## config.mk

```make
export PLATFORM = ihp-sg13g2
export DESIGN_NAME = pa_in_fifo
export DESIGN_NICKNAME = d
export VERILOG_FILES = /design/src/rtl/pa_in_fifo.sv
export SDC_FILE = /design/constraint.sdc
export NUM_CORES = 1
export LEC_CHECK = 0
export BUFFER_PORTS_ARGS = -buffer_cell sg13g2_buf_4
export CAP_MARGIN = 15
export CORE_MARGIN = 25
export CORE_UTILIZATION = 50
export DETAILED_ROUTE_END_ITERATION = 8
export PLACE_DENSITY = 0.72
export REMOVE_ABC_BUFFERS = 1
export SKIP_LAST_GASP = 1
export SLEW_MARGIN = 20
export SYNTH_ARGS = -nofsm -noshare
export SYNTH_HDL_FRONTEND = slang
export SYNTH_SLANG_ARGS = --single-unit
export TNS_END_PERCENT = 1
```

## constraint.sdc

```tcl
create_clock -name clock -period 1.2 [get_ports clock]
set_input_delay 0.12 -clock clock [delete_from_list [all_inputs] [get_ports clock]]
set_output_delay 0.12 -clock clock [all_outputs]
set_load 0.02 [all_outputs]
```

## src/rtl/pa_in_fifo.sv

```systemverilog
// pa_in_fifo: parallel-input capture FIFO.
// Samples a WIDTH-bit pin bus (after a 2-flop synchronizer) on sample_tick and
// queues each sample in a DEPTH-entry show-ahead FIFO drained by rd_req.
// Optional build macro: PA_IN_CHANGE_ONLY_EN -- when defined, a tick only
// queues a sample that differs from the last accepted one (the first sample
// after reset is always queued).
//
// Handshake semantics: rd_data always shows the head entry (0 when empty).
// A pop happens on a rising edge where rd_req=1 and empty=0; rd_req while
// empty is ignored. A tick write is taken when not full, or when full and a
// pop happens on the same edge; otherwise the sample is dropped and the sticky
// overflow flag is set.
module pa_in_fifo #(
  parameter int WIDTH = 8,
  parameter int DEPTH = 4
) (
  input  logic                       clock,
  input  logic                       reset,
  input  logic [WIDTH-1:0]           pins_in,
  input  logic                       sample_tick,
  input  logic                       rd_req,
  input  logic                       ovf_clr,
  output logic [WIDTH-1:0]           rd_data,
  output logic                       empty,
  output logic                       full,
  output logic [$clog2(DEPTH):0]     level,
  output logic                       drq,
  output logic                       overflow
);

  localparam int AW = $clog2(DEPTH);
  localparam int LW = AW + 1;
  localparam logic [LW-1:0] DEPTH_L = LW'(DEPTH);
  localparam logic [LW-1:0] HALF_L  = LW'(DEPTH / 2);

  logic [WIDTH-1:0] sync1;
  logic [WIDTH-1:0] sync2;
  logic [WIDTH-1:0] mem [DEPTH];
  logic [AW-1:0]    wp;
  logic [AW-1:0]    rp;
  logic [LW-1:0]    count;

  logic wr_req;
  logic wr_acc;
  logic rd_acc;
  logic drop;

  // Two-stage synchronizer for the asynchronous pin bus.
  always_ff @(posedge clock or posedge reset) begin
    if (reset) begin
      sync1 <= '0;
      sync2 <= '0;
    end else begin
      sync1 <= pins_in;
      sync2 <= sync1;
    end
  end

`ifdef PA_IN_CHANGE_ONLY_EN
  logic [WIDTH-1:0] last_sample;
  logic             seen;

  // Remember the last accepted sample; a dropped sample leaves this alone so
  // the next tick retries it.
  always_ff @(posedge clock or posedge reset) begin
    if (reset) begin
      last_sample <= '0;
      seen        <= 1'b0;
    end else if (wr_acc) begin
      last_sample <= sync2;
      seen        <= 1'b1;
    end
  end

  // Only request a write when the synchronized value changed.
  always_comb begin
    wr_req = sample_tick && (!seen || (sync2 != last_sample));
  end
`else
  // Every tick requests a write.
  always_comb begin
    wr_req = sample_tick;
  end
`endif

  // Status flags and accept/drop decisions, all from the registered count.
  always_comb begin
    empty    = (count == '0);
    full     = (count == DEPTH_L);
    level    = count;
    drq      = (count >= HALF_L);
    rd_acc   = rd_req && !empty;
    wr_acc   = wr_req && (!full || rd_req);
    drop     = wr_req && full && !rd_req;
    rd_data  = empty ? '0 : mem[rp];
  end

  // Storage array; contents are intentionally not reset.
  always_ff @(posedge clock) begin
    if (wr_acc) begin
      mem[wp] <= sync2;
    end
  end

  // Pointers and occupancy count.
  always_ff @(posedge clock or posedge reset) begin
    if (reset) begin
      wp    <= '0;
      rp    <= '0;
      count <= '0;
    end else begin
      if (wr_acc) begin
        wp <= wp + 1'b1;
      end
      if (rd_acc) begin
        rp <= rp + 1'b1;
      end
      case ({wr_acc, rd_acc})
        2'b10:   count <= count + 1'b1;
        2'b01:   count <= count - 1'b1;
        default: count <= count;
      endcase
    end
  end

  // Sticky overflow: a drop on the same edge as a clear leaves it set.
  always_ff @(posedge clock or posedge reset) begin
    if (reset) begin
      overflow <= 1'b0;
    end else if (drop) begin
      overflow <= 1'b1;
    end else if (ovf_clr) begin
      overflow <= 1'b0;
    end
  end

endmodule

```

==> results of run 1 <==
## per-layer routing
metal	part of all wire (%)	wire (um)
Metal5	0	0
Metal3	43	2830
Metal4	2.0	132
Metal2	55	3570
## kinds of logic (layout without fill, tap and decap cells)
| logic type | count (synthesis) | in the layout |
|---|---|---|
| DFF | 56 | 56 |
| other | 1 | 32 |
| muxes | 40 | 40 |
| AOI/OAI and AO/OA | 11 | 11 |
| buffers and inverters | 14 | 63 |
| xor gates and xnor gates | 5 | 5 |
| and+or+nand+nor | 32 | 32 |
## power by group through the flow
stage | clock (mW) | sequential (mW) | combinational [mW]
floorplan | 0 | 3.75 | 1.33
global placement | 0 | 3.70 | 2.13
detailed placement | 0 | 3.73 | 2.18
CTS | 0.668 | 3.70 | 2.23
global route | 0.734 | 3.75 | 2.41
finish | 0.642 | 3.69 | 2.23
## timing repair
item,4_1_cts,5_1_grt
gates resized for setup,3,5
pin swaps,1,1
setup buffers,1,2
endpoints found under the hold margin,8,0
hold buffers,8,0
setup endpoints to repair,17,9
## per-stage QoR
step	setup slack [ns]	area [sq um]	TNS, ns	instances
after detailed placement	-0.0466	4860	-0.332	219
after floorplan	-0.0191	4380	-0.0319	180
after CTS	-0.0358	5150	-0.0901	237
after global routing	-0.00969	5180	-0.0139	239
final	0.0768	5180	0	239
after global placement	0.0454	4860	0	219
## path summary, 6_finish.rpt
kind                        startpoint  slack (ns)  cells past startpoint          to
setup / recovery                 rp[0]        0.08                      4  rd_data[4]
hold / removal             sample_tick        0.09                      3       wp[0]
setup reg to reg              level[2]        0.14                      4   mem[2][5]
hold reg to reg               sync1[2]        0.20                      0    sync2[2]
max in group asynchronous        reset        0.64                      3    sync1[0]
min in group asynchronous        reset        0.24                      2    level[0]
## flip-flops by register name, indices dropped and copies added (netlist names)
register / count
rp: 2
sync1: 8
sync2: 8
mem: 32
level: 3
wp: 2
overflow: 1
## area by class of cell
cell class	count	area, sq um
clock buffers	9	131
fillers	408	3180
inverters	4	21.8
multi-input cells	88	1390
flip-flops and latches	56	2750
tie cells	32	232
repair buffers	50	659
## placed cells by master, fill, tap and decap left out, types with 4 or more instances in the layout
| cell | count |
|---|---|
| sg13g2_xnor2_1 | 4 |
| sg13g2_nor2b_1 | 10 |
| sg13g2_mux2_1 | 32 |
| sg13g2_and2_1 | 4 |
| sg13g2_inv_1 | 4 |
| sg13g2_buf_1 | 9 |
| sg13g2_tiehi | 32 |
| sg13g2_dlygate4sd3_1 | 8 |
| sg13g2_buf_4 | 39 |
| sg13g2_mux4_1 | 8 |
| sg13g2_dfrbpq_1 | 55 |
| sg13g2_o21ai_1 | 7 |
## tightest hold or removal path, stage by stage
cell and delay (ns):
sg13g2_buf_4 0.07, sg13g2_nand2_1 0.04, sg13g2_xnor2_1 0.05
==> summary.log, run 1 <==
qor: global_routing.grt_pass1_wl 9910 um
qor: logic_synthesis.synth.top_cell.area_share 63.6%
qor: sta.clock_skew 0.00274 ns
qor: floorplan.io_pins 28
qor: global_routing.use_metal3 7.28%
qor: logic_synthesis.synth.ff_latch_count 56
qor: sta.fanout_violations 0
qor: power_and_ir_drop.ir_worst_vdd 0.0101 V
qor: placed_design.port_buffers 27
qor: cells_and_area.syn2layout_area_growth 19.9%
qor: setup_path.critPathMaxStageDelay 0.26 ns
qor: run_status.outcome complete, no violations
qor: route.vias_per_cell 5.81
qor: sta.final.min_clock_period 1.12 ns
qor: power_and_ir_drop.report.power.total 6.57 mW
qor: logic_synthesis.synth_simple_gate_area_share 7.27%
qor: sta.grt_setup_unrepaired true
qor: logic_synthesis.syn_area_per_cell 27.1 sq um
qor: logic_synthesis.yosysWarnings 1
qor: setup_path.critical_path_cell_with_the_highest_stage_delay sg13g2_mux4_1
qor: route.post_drt_wl_per_cell 27.3 um
qor: logic_synthesis.post_synthesis_cell_count 159
qor: global_routing.first_global_vias 1486
qor: clock_tree.clk_latency 0.23 ns
qor: clock_tree.clkSinkCount 56
qor: logic_synthesis.synth-compound-area-share 2.52%
qor: clock_tree.htree_levels 3
qor: power_and_ir_drop.p_int 5.06 mW
qor: clock_tree.clock_tree.root_cell sg13g2_buf_4
qor: floorplan.die_height 143 um
qor: flow_run.maxCapViolCount 0
qor: power_and_ir_drop.p_leak 234 nW
qor: placed_design.finalWeightedCongestion 0.502
qor: floorplan.initial_utilization 51.6%
qor: placed_design.dp_hpwl 4880 um
qor: global_routing.grt_start_max_net_pins 9
qor: setup_path.critical_path.endpoint_type output port
qor: floorplan.tap_cells 0
qor: sta.relSlewSlack 88.0%
qor: global_routing.grt_overflow 0
qor: cells_and_area.final_util 61.9%
qor: logic_synthesis.share_of_cell_area_taken_by_muxes_after_synthesis 20.5%
qor: sta.finalSetupViolCount 0
qor: sta.timing_hold_violations_final 0
qor: floorplan.core_region_area 8360 sq um
qor: global_routing.top_usage_layer Metal2
qor: cells_and_area.fin_nets 254
qor: setup_path.cp_data_required_time 1.08 ns
qor: logic_synthesis.ys_top_cells_by_count sg13g2_dfrbpq_1, sg13g2_mux2_1, sg13g2_nor2b_1
qor: power_and_ir_drop.sw_frac_of_total 23.0%
qor: global_routing.grt_use_total 4.64%
qor: route.dr.first_iter.drc_count 47
qor: logic_synthesis.post_synth_xor_area_fraction 1.68%
qor: route.drtAntennaViolNets 0
qor: global_routing.antenna_found_initial 0
qor: setup_path.setup.worst_path.start_class register
qor: route.postRouteWirelength 6530 um
qor: setup_path.chain_of_cells_forming_the_critical_path buf_2 > mux4_1 > nor2b_1 > buf_4
qor: global_routing.groute.layer.metal4.usage 0%
qor: floorplan.die_w 143 um
qor: logic_synthesis.synth_seq_area_share 63.6%
qor: sta.final_worst_path_cycle_share 93.6%
qor: route.drtPass1Iterations 4
qor: clock_tree.cts_made_buffers 9
qor: cells_and_area.share_of_final_layout_standard_cells_stronger_than_drive_strength_1 20.5%
qor: cells_and_area.antenna_cells_inserted 0
qor: power_and_ir_drop.power.sequential.fraction 56.3%
qor: logic_synthesis.netlist-cell-type-count 29
qor: logic_synthesis.syn_area 4320 sq um
qor: setup_path.critical-path-top-delay-family multiplexers
qor: logic_synthesis.combinational_family_with_the_most_area_after_synthesis multiplexers
qor: sta.achievable-frequency 0.890 GHz
qor: floorplan.design.die.area 20400 sq um
qor: power_and_ir_drop.power.share.combinational 34.0%
qor: global_routing.grt.metal2_usage 11.8%
qor: route.remaining_drc_errors 0
qor: setup_path.critical_path.n_buffers_inverters 2
qor: route.detailroute.via_count 1388
qor: logic_synthesis.ys_top_cells_by_area sg13g2_dfrbpq_1, sg13g2_mux2_1, sg13g2_mux4_1
qor: hold_path.timing.hold.worst.class input port to register
qor: setup_path.critical_path.max_fanout 5
qor: power_and_ir_drop.pwr_density_cell 1270 nW/um^2
qor: clock_tree.clock_tree_from_tritoncts done
qor: floorplan.rows 24
qor: logic_synthesis.synthMostInstantiatedCell sg13g2_dfrbpq_1
qor: power_and_ir_drop.switching_power 1.51 mW
qor: sta.worst_pin_slew 0.301 ns
qor: logic_synthesis.synth_largest_area_cell sg13g2_dfrbpq_1
qor: sta.hold_slack 0.0851 ns
qor: power_and_ir_drop.share_clk_of_total_power 9.8%
qor: setup_path.worst-endpoint-arrival 1.00 ns
qor: logic_synthesis.dominantRegCellSynth sg13g2_dfrbpq_1
qor: clock_tree.clock_path_buffers 2
qor: sta.final-max-slew-violation-count 0
qor: setup_path.worstSetupPathType register to output port
qor: clock_tree.clkSlewWorstSetupHoldPaths 0.05 ns
No activity file was read; power rests on OpenSTA's default activity.
==> run 2: changes to the inputs <==
--- a/config.mk
+++ b/config.mk
@@ -7,7 +7,7 @@
 export LEC_CHECK = 0
 export BUFFER_PORTS_ARGS = -buffer_cell sg13g2_buf_4
 export CAP_MARGIN = 15
-export CORE_MARGIN = 25
+export CORE_MARGIN = 20
 export CORE_UTILIZATION = 50
 export DETAILED_ROUTE_END_ITERATION = 8
 export PLACE_DENSITY = 0.72
==> run 2 against run 1 <==
- clock skew up 0.0017 ns
- hold slack worse by 0.012 ns
- combinational power is 4% higher
- power is 2.0% higher
- core utilization up 3.6 points
- clock power rose by 0.9%
==> summary.log, run 2 (synthesized netlist as in run 1, its figures left out) <==
qor: run_status.outcome complete, no violations
qor: floorplan.rows 23
qor: floorplan.die_w 133 um
qor: hold_path.timing.hold.worst.class input port to register
qor: sta.clock_skew 0.00449 ns
qor: cells_and_area.biggestRegsByFlops mem (32), sync1 (8), sync2 (8)
qor: clock_tree.cts_made_buffers 9
qor: placed_design.port_buffers 27
qor: setup_path.timing.reg2reg.worst_path_depth 5
qor: sta.timing_hold_violations_final 0
qor: setup_path.critical_path_cell_with_the_highest_stage_delay sg13g2_dfrbpq_1
qor: global_routing.grt_pass1_wl 10400 um
qor: cells_and_area.syn2layout_area_growth 22.2%
qor: setup_path.worst-endpoint-arrival 1.01 ns
qor: sta.achievable-frequency 0.882 GHz
qor: setup_path.setup.worst_path.start_class register
qor: cells_and_area.multi_input_area 1390 sq um
qor: floorplan.io_pins 28
qor: route.postRouteWirelength 6490 um
qor: route.post_drt_wl_per_cell 26.4 um
qor: cells_and_area.fillCellCount 351
qor: floorplan.tap_cells 0
qor: setup_path.critical_path.n_buffers_inverters 4
qor: cells_and_area.final_util 65.5%
qor: sta.final-max-slew-violation-count 0
qor: clock_tree.htree_levels 3
qor: route.drtAntennaViolNets 0
qor: cells_and_area.antenna_cells_inserted 0
qor: cells_and_area.post-route-cell-area 5270 sq um
qor: cells_and_area.ff_latch_area 2750 sq um
qor: global_routing.grt_start_max_net_pins 9
qor: clock_tree.clkSlewWorstSetupHoldPaths 0.05 ns
qor: floorplan.initial_utilization 53.6%
qor: floorplan.design.die.area 17700 sq um
qor: floorplan.core_region_area 8050 sq um
qor: sta.fanout_violations 0
qor: sta.relSlewSlack 88.5%
qor: cells_and_area.share_of_final_layout_standard_cells_stronger_than_drive_strength_1 20.7%
qor: sta.grt_setup_unrepaired true
qor: setup_path.critical_path.max_fanout 8
qor: route.detailroute.via_count 1401
qor: setup_path.cp_depth 6
qor: route.vias_per_cell 5.70
qor: clock_tree.clock_path_buffers 2
qor: clock_tree.clock_tree.root_cell sg13g2_buf_4
qor: setup_path.critical-path-top-delay-family buffers and inverters
qor: global_routing.first_global_vias 1534
qor: cells_and_area.largest_reg_flops 32
qor: route.drtPass1Iterations 4
qor: floorplan.die_height 133 um
qor: setup_path.chain_of_cells_forming_the_critical_path buf_2 > nor3_2 > buf_8 > buf_1 > nor2b_1 > buf_4
qor: power_and_ir_drop.ir_worst_vdd 0.0180 V
qor: cells_and_area.mostFrequentLayoutCells sg13g2_dfrbpq_1, sg13g2_buf_4, sg13g2_mux2_1, sg13g2_tiehi, sg13g2_buf_1
qor: setup_path.critical_path.endpoint_type output port
qor: global_routing.use_metal3 7.98%
qor: setup_path.worstSetupPathType register to output port
qor: global_routing.top_usage_layer Metal2
qor: sta.finalSetupViolCount 0
qor: route.dr.first_iter.drc_count 104
qor: cells_and_area.fin_nets 261
qor: global_routing.grt_use_total 5.48%
qor: flow_run.maxCapViolCount 0
qor: placed_design.dp_worst_setup_slack -0.0204 ns
qor: placed_design.dp_hpwl 4900 um
qor: setup_path.cp_data_required_time 1.08 ns
qor: route.remaining_drc_errors 0
qor: sta.hold_slack 0.0734 ns
qor: setup_path.critPathMaxStageDelay 0.20 ns
qor: power_and_ir_drop.pwr_density_cell 1270 nW/um^2
qor: power_and_ir_drop.p_leak 216 nW
qor: placed_design.finalWeightedCongestion 0.473
qor: clock_tree.clock_tree_from_tritoncts done
qor: clock_tree.clk_latency 0.24 ns
qor: hold_path.whs_path_depth 3
qor: global_routing.groute.layer.metal4.usage 0.0804%
qor: sta.worst_pin_slew 0.288 ns
qor: clock_tree.clkSinkCount 56
qor: global_routing.antenna_found_initial 0
qor: sta.final_worst_path_cycle_share 94.5%
qor: global_routing.grt.metal2_usage 14.8%
qor: sta.final.min_clock_period 1.13 ns
qor: cells_and_area.largest_register mem
qor: placed_design.placed_cell_area 4910 sq um
qor: sta.setup_slack 0.0659 ns
qor: global_routing.grt_overflow 0
qor: cells_and_area.layout.cells.most_common sg13g2_dfrbpq_1
-- run 2: cell count changes in the layout (fill, tap and decap cells not counted) --
cell,delta
sg13g2_buf_8,+3
sg13g2_dfrbpq_1,-1
sg13g2_buf_1,+6
sg13g2_buf_2,-2
sg13g2_dfrbpq_2,+1
-- run 2: power breakdown --
group          switching [mW]  total [mW]  internal (mW)
registers               0.278        3.71           3.43
clock network           0.371       0.648          0.276
logic                   0.892        2.33           1.44
-- run 2: path summary, 6_finish.rpt --
check / startpoint / endpoint / slack [ns]
min in group asynchronous: reset / sync2[1] / 0.24
hold / removal: ovf_clr / overflow / 0.07
setup / recovery: level[0] / rd_data[1] / 0.07
max in group asynchronous: reset / sync1[4] / 0.68
setup reg to reg: level[2] / mem[2][6] / 0.12
hold reg to reg: sync1[4] / sync2[4] / 0.20
-- run 2: layer usage --
layer	part of all wire [%]	vias to the layer above	routed length (um)
Metal5	0	-	0
Metal4	1.7	0	110
Metal3	39	27	2560
Metal1	-	753	-
Metal2	59	621	3820
-- run 2: tightest hold or removal path, cell delays in order --
cell and delay (ns):
sg13g2_buf_4 0.06, sg13g2_nor2b_1 0.03, sg13g2_a21o_1 0.07
-- run 2: per-stage QoR --
step	total power [mW]	instances	TNS [ns]
final	6.69	246	0
after global routing	7.00	246	-0.0496
after CTS	6.65	244	-0.160
after detailed placement	5.96	226	-0.101
after global placement	5.87	226	0
after floorplan	5.08	180	-0.0319
-- run 2: final cells by class --
| cell class | count | share of cell area [%] |
|---|---|---|
| sequential | 56 | 52.1 |
| timing repair buffer | 57 | 14.3 |
| tie | 32 | 4.40 |
| multi-input combinational | 88 | 26.3 |
| clock buffer | 9 | 2.48 |
| inverter | 4 | 0.413 |
-- run 2: timing repair --
item,4_1_cts,5_1_grt
pin swaps,1,1
hold endpoints to repair,8,0
endpoints found under the setup margin,17,9
gates resized for setup,2,8
hold buffers,8,0
setup buffers,1,2
==> run 3: changes to the inputs <==
--- a/config.mk
+++ b/config.mk
@@ -5,7 +5,7 @@
 export SDC_FILE = /design/constraint.sdc
 export NUM_CORES = 1
 export LEC_CHECK = 0
-export BUFFER_PORTS_ARGS = -buffer_cell sg13g2_buf_4
+export BUFFER_PORTS_ARGS = -buffer_cell sg13g2_buf_2
 export CAP_MARGIN = 15
 export CORE_MARGIN = 20
 export CORE_UTILIZATION = 50
==> run 3 against run 2 <==
- sequential power is essentially flat
- critical path type unchanged
- hold slack got worse by 0.0023 ns
- sequential share of layout area rose by 2.3 points
==> summary.log, run 3 (synthesized netlist as in run 1, its figures left out) <==
qor: cells_and_area.antenna_cells_inserted 0
qor: clock_tree.clkSlewWorstSetupHoldPaths 0.05 ns
qor: floorplan.tap_cells 0
qor: sta.setup_slack 0.0190 ns
qor: setup_path.worst-endpoint-arrival 1.06 ns
qor: sta.achievable-frequency 0.847 GHz
qor: run_status.outcome complete, no violations
qor: sta.final-max-slew-violation-count 0
qor: flow_run.maxCapViolCount 0
qor: global_routing.grt_overflow 0
qor: cells_and_area.share_of_final_layout_standard_cells_stronger_than_drive_strength_1 19.3%
qor: floorplan.die_w 133 um
qor: floorplan.io_pins 28
qor: cells_and_area.layout.cells.most_common sg13g2_dfrbpq_1
qor: global_routing.grt_pass1_wl 9850 um
qor: setup_path.critPathMaxStageDelay 0.28 ns
qor: clock_tree.clk_latency 0.23 ns
qor: clock_tree.clock_tree_from_tritoncts done
qor: global_routing.grt_use_total 5.11%
qor: power_and_ir_drop.ir_worst_vdd 0.00930 V
qor: route.remaining_drc_errors 0
qor: global_routing.antenna_found_initial 0
qor: route.detailroute.via_count 1346
qor: route.vias_per_cell 5.54
qor: power_and_ir_drop.p_leak 219 nW
qor: route.postRouteWirelength 6150 um
qor: cells_and_area.fin_nets 258
qor: sta.grt_setup_unrepaired true
qor: floorplan.rows 23
qor: floorplan.core_region_area 8050 sq um
qor: hold_path.timing.hold.worst.class input port to register
qor: route.dr.first_iter.drc_count 59
qor: sta.finalSetupViolCount 0
qor: clock_tree.htree_levels 3
qor: cells_and_area.post-route-cell-area 5040 sq um
qor: setup_path.critical_path.endpoint_type output port
qor: setup_path.critical_path_cell_with_the_highest_stage_delay sg13g2_mux4_1
qor: global_routing.first_global_vias 1514
qor: setup_path.critical_path.max_fanout 4
qor: route.post_drt_wl_per_cell 25.3 um
qor: placed_design.placed_cell_area 4760 sq um
qor: cells_and_area.syn2layout_area_growth 16.9%
qor: route.metal3_wirelength 2540 um
qor: setup_path.cp_data_required_time 1.08 ns
qor: setup_path.chain_of_cells_forming_the_critical_path buf_1 > mux4_1 > nor2b_1 > buf_2
qor: sta.final_worst_path_cycle_share 98.4%
qor: setup_path.worstSetupPathType register to output port
qor: route.drtAntennaViolNets 0
qor: floorplan.design.die.area 17700 sq um
qor: placed_design.dp_worst_setup_slack -0.0471 ns
qor: sta.timing_hold_violations_final 0
qor: global_routing.grt_start_max_net_pins 9
qor: floorplan.die_height 133 um
qor: power_and_ir_drop.pwr_density_cell 1260 nW/um^2
qor: clock_tree.clock_path_buffers 2
qor: cells_and_area.largest_register mem
qor: placed_design.finalWeightedCongestion 0.474
qor: route.wl_metal4 63 um
qor: sta.final.min_clock_period 1.18 ns
qor: sta.fanout_violations 0
qor: route.wl_metal2 3540 um
qor: route.drtPass1Iterations 4
qor: clock_tree.clkSinkCount 56
qor: sta.worst_pin_slew 0.302 ns
qor: sta.relSlewSlack 88.0%
qor: cells_and_area.mostFrequentLayoutCells sg13g2_dfrbpq_1, sg13g2_mux2_1, sg13g2_tiehi, sg13g2_buf_2, sg13g2_buf_1
qor: setup_path.setup.worst_path.start_class register
qor: setup_path.rrSetupSlack 0.11 ns
qor: clock_tree.clock_tree.root_cell sg13g2_buf_4
qor: placed_design.port_buffers 27
qor: cells_and_area.biggestRegsByFlops mem (32), sync1 (8), sync2 (8)
qor: floorplan.initial_utilization 53.6%
qor: clock_tree.cts_made_buffers 9
qor: placed_design.dp_hpwl 4650 um
qor: sta.clock_skew 0.00416 ns
qor: power_and_ir_drop.report.power.total 6.36 mW
qor: cells_and_area.largest_reg_flops 32
-- run 3: cell count changes in the layout (fill, tap and decap cells not counted) --
cell,previous run,this run
sg13g2_buf_4,39,10
sg13g2_buf_1,15,14
sg13g2_buf_2,1,31
sg13g2_dfrbpq_1,54,56
sg13g2_buf_8,3,0
sg13g2_dfrbpq_2,2,0
-- run 3: layout make-up --
cell class	count	area, sq um
fill	395	3010
sequential	56	2740
timing repair buffer	54	528
multi-input combinational	88	1390
clock buffer	9	131
inverter	4	21.8
tie	32	232
-- run 3: worst paths after layout --
kind / depth (start not counted) / from / end
setup / recovery: 4 / rp[0] / rd_data[4]
hold / removal: 3 / ovf_clr / overflow
setup reg to reg: 5 / level[2] / mem[2][7]
hold reg to reg: 0 / sync1[4] / sync2[4]
max in group asynchronous: 3 / reset / sync2[2]
min in group asynchronous: 2 / reset / sync1[0]
-- run 3: worst max-delay path: cells and delay by family (launching register included) --
family,cells,cell delay [ns]
buf+inv,2,0.28
simple gates,1,0.08
flops,1,0.19
mux,1,0.28
-- run 3: timing repair --
action                     CTS  global route
gates cloned                 0             0
setup buffers                0             1
hold buffers                 8             0
setup endpoints to repair   17            17
pin swaps                    1             0
resized for setup            2             0
hold endpoints to repair     8             0
-- run 3: metrics by stage --
step / instances / hold WS [ns] / util (%) / TNS [ns]
floorplan: 180 / 0.152 / - / -0.0319
global placement: 225 / 0.184 / 59.1 / 0
detailed placement: 225 / 0.184 / 59.1 / -0.345
CTS: 242 / 0.0644 / 62.4 / -0.146
global route: 243 / 0.0662 / 62.6 / -0.523
finish: 243 / 0.0710 / 62.6 / 0
-- run 3: report_power, final --
group / internal [mW] / switching [mW]
Sequential: 3.43 / 0.253
Combinational: 1.18 / 0.860
Clock: 0.277 / 0.371
Total: 4.88 / 1.48
-- run 3: per-layer routing --
metal   vias up  track usage, %  part of all wire, %
Metal1      743               -                    -
Metal2      595            13.7                   58
Metal3        8            7.55                   41
Metal4        0               0                  1.0
Metal5        -               0                    0
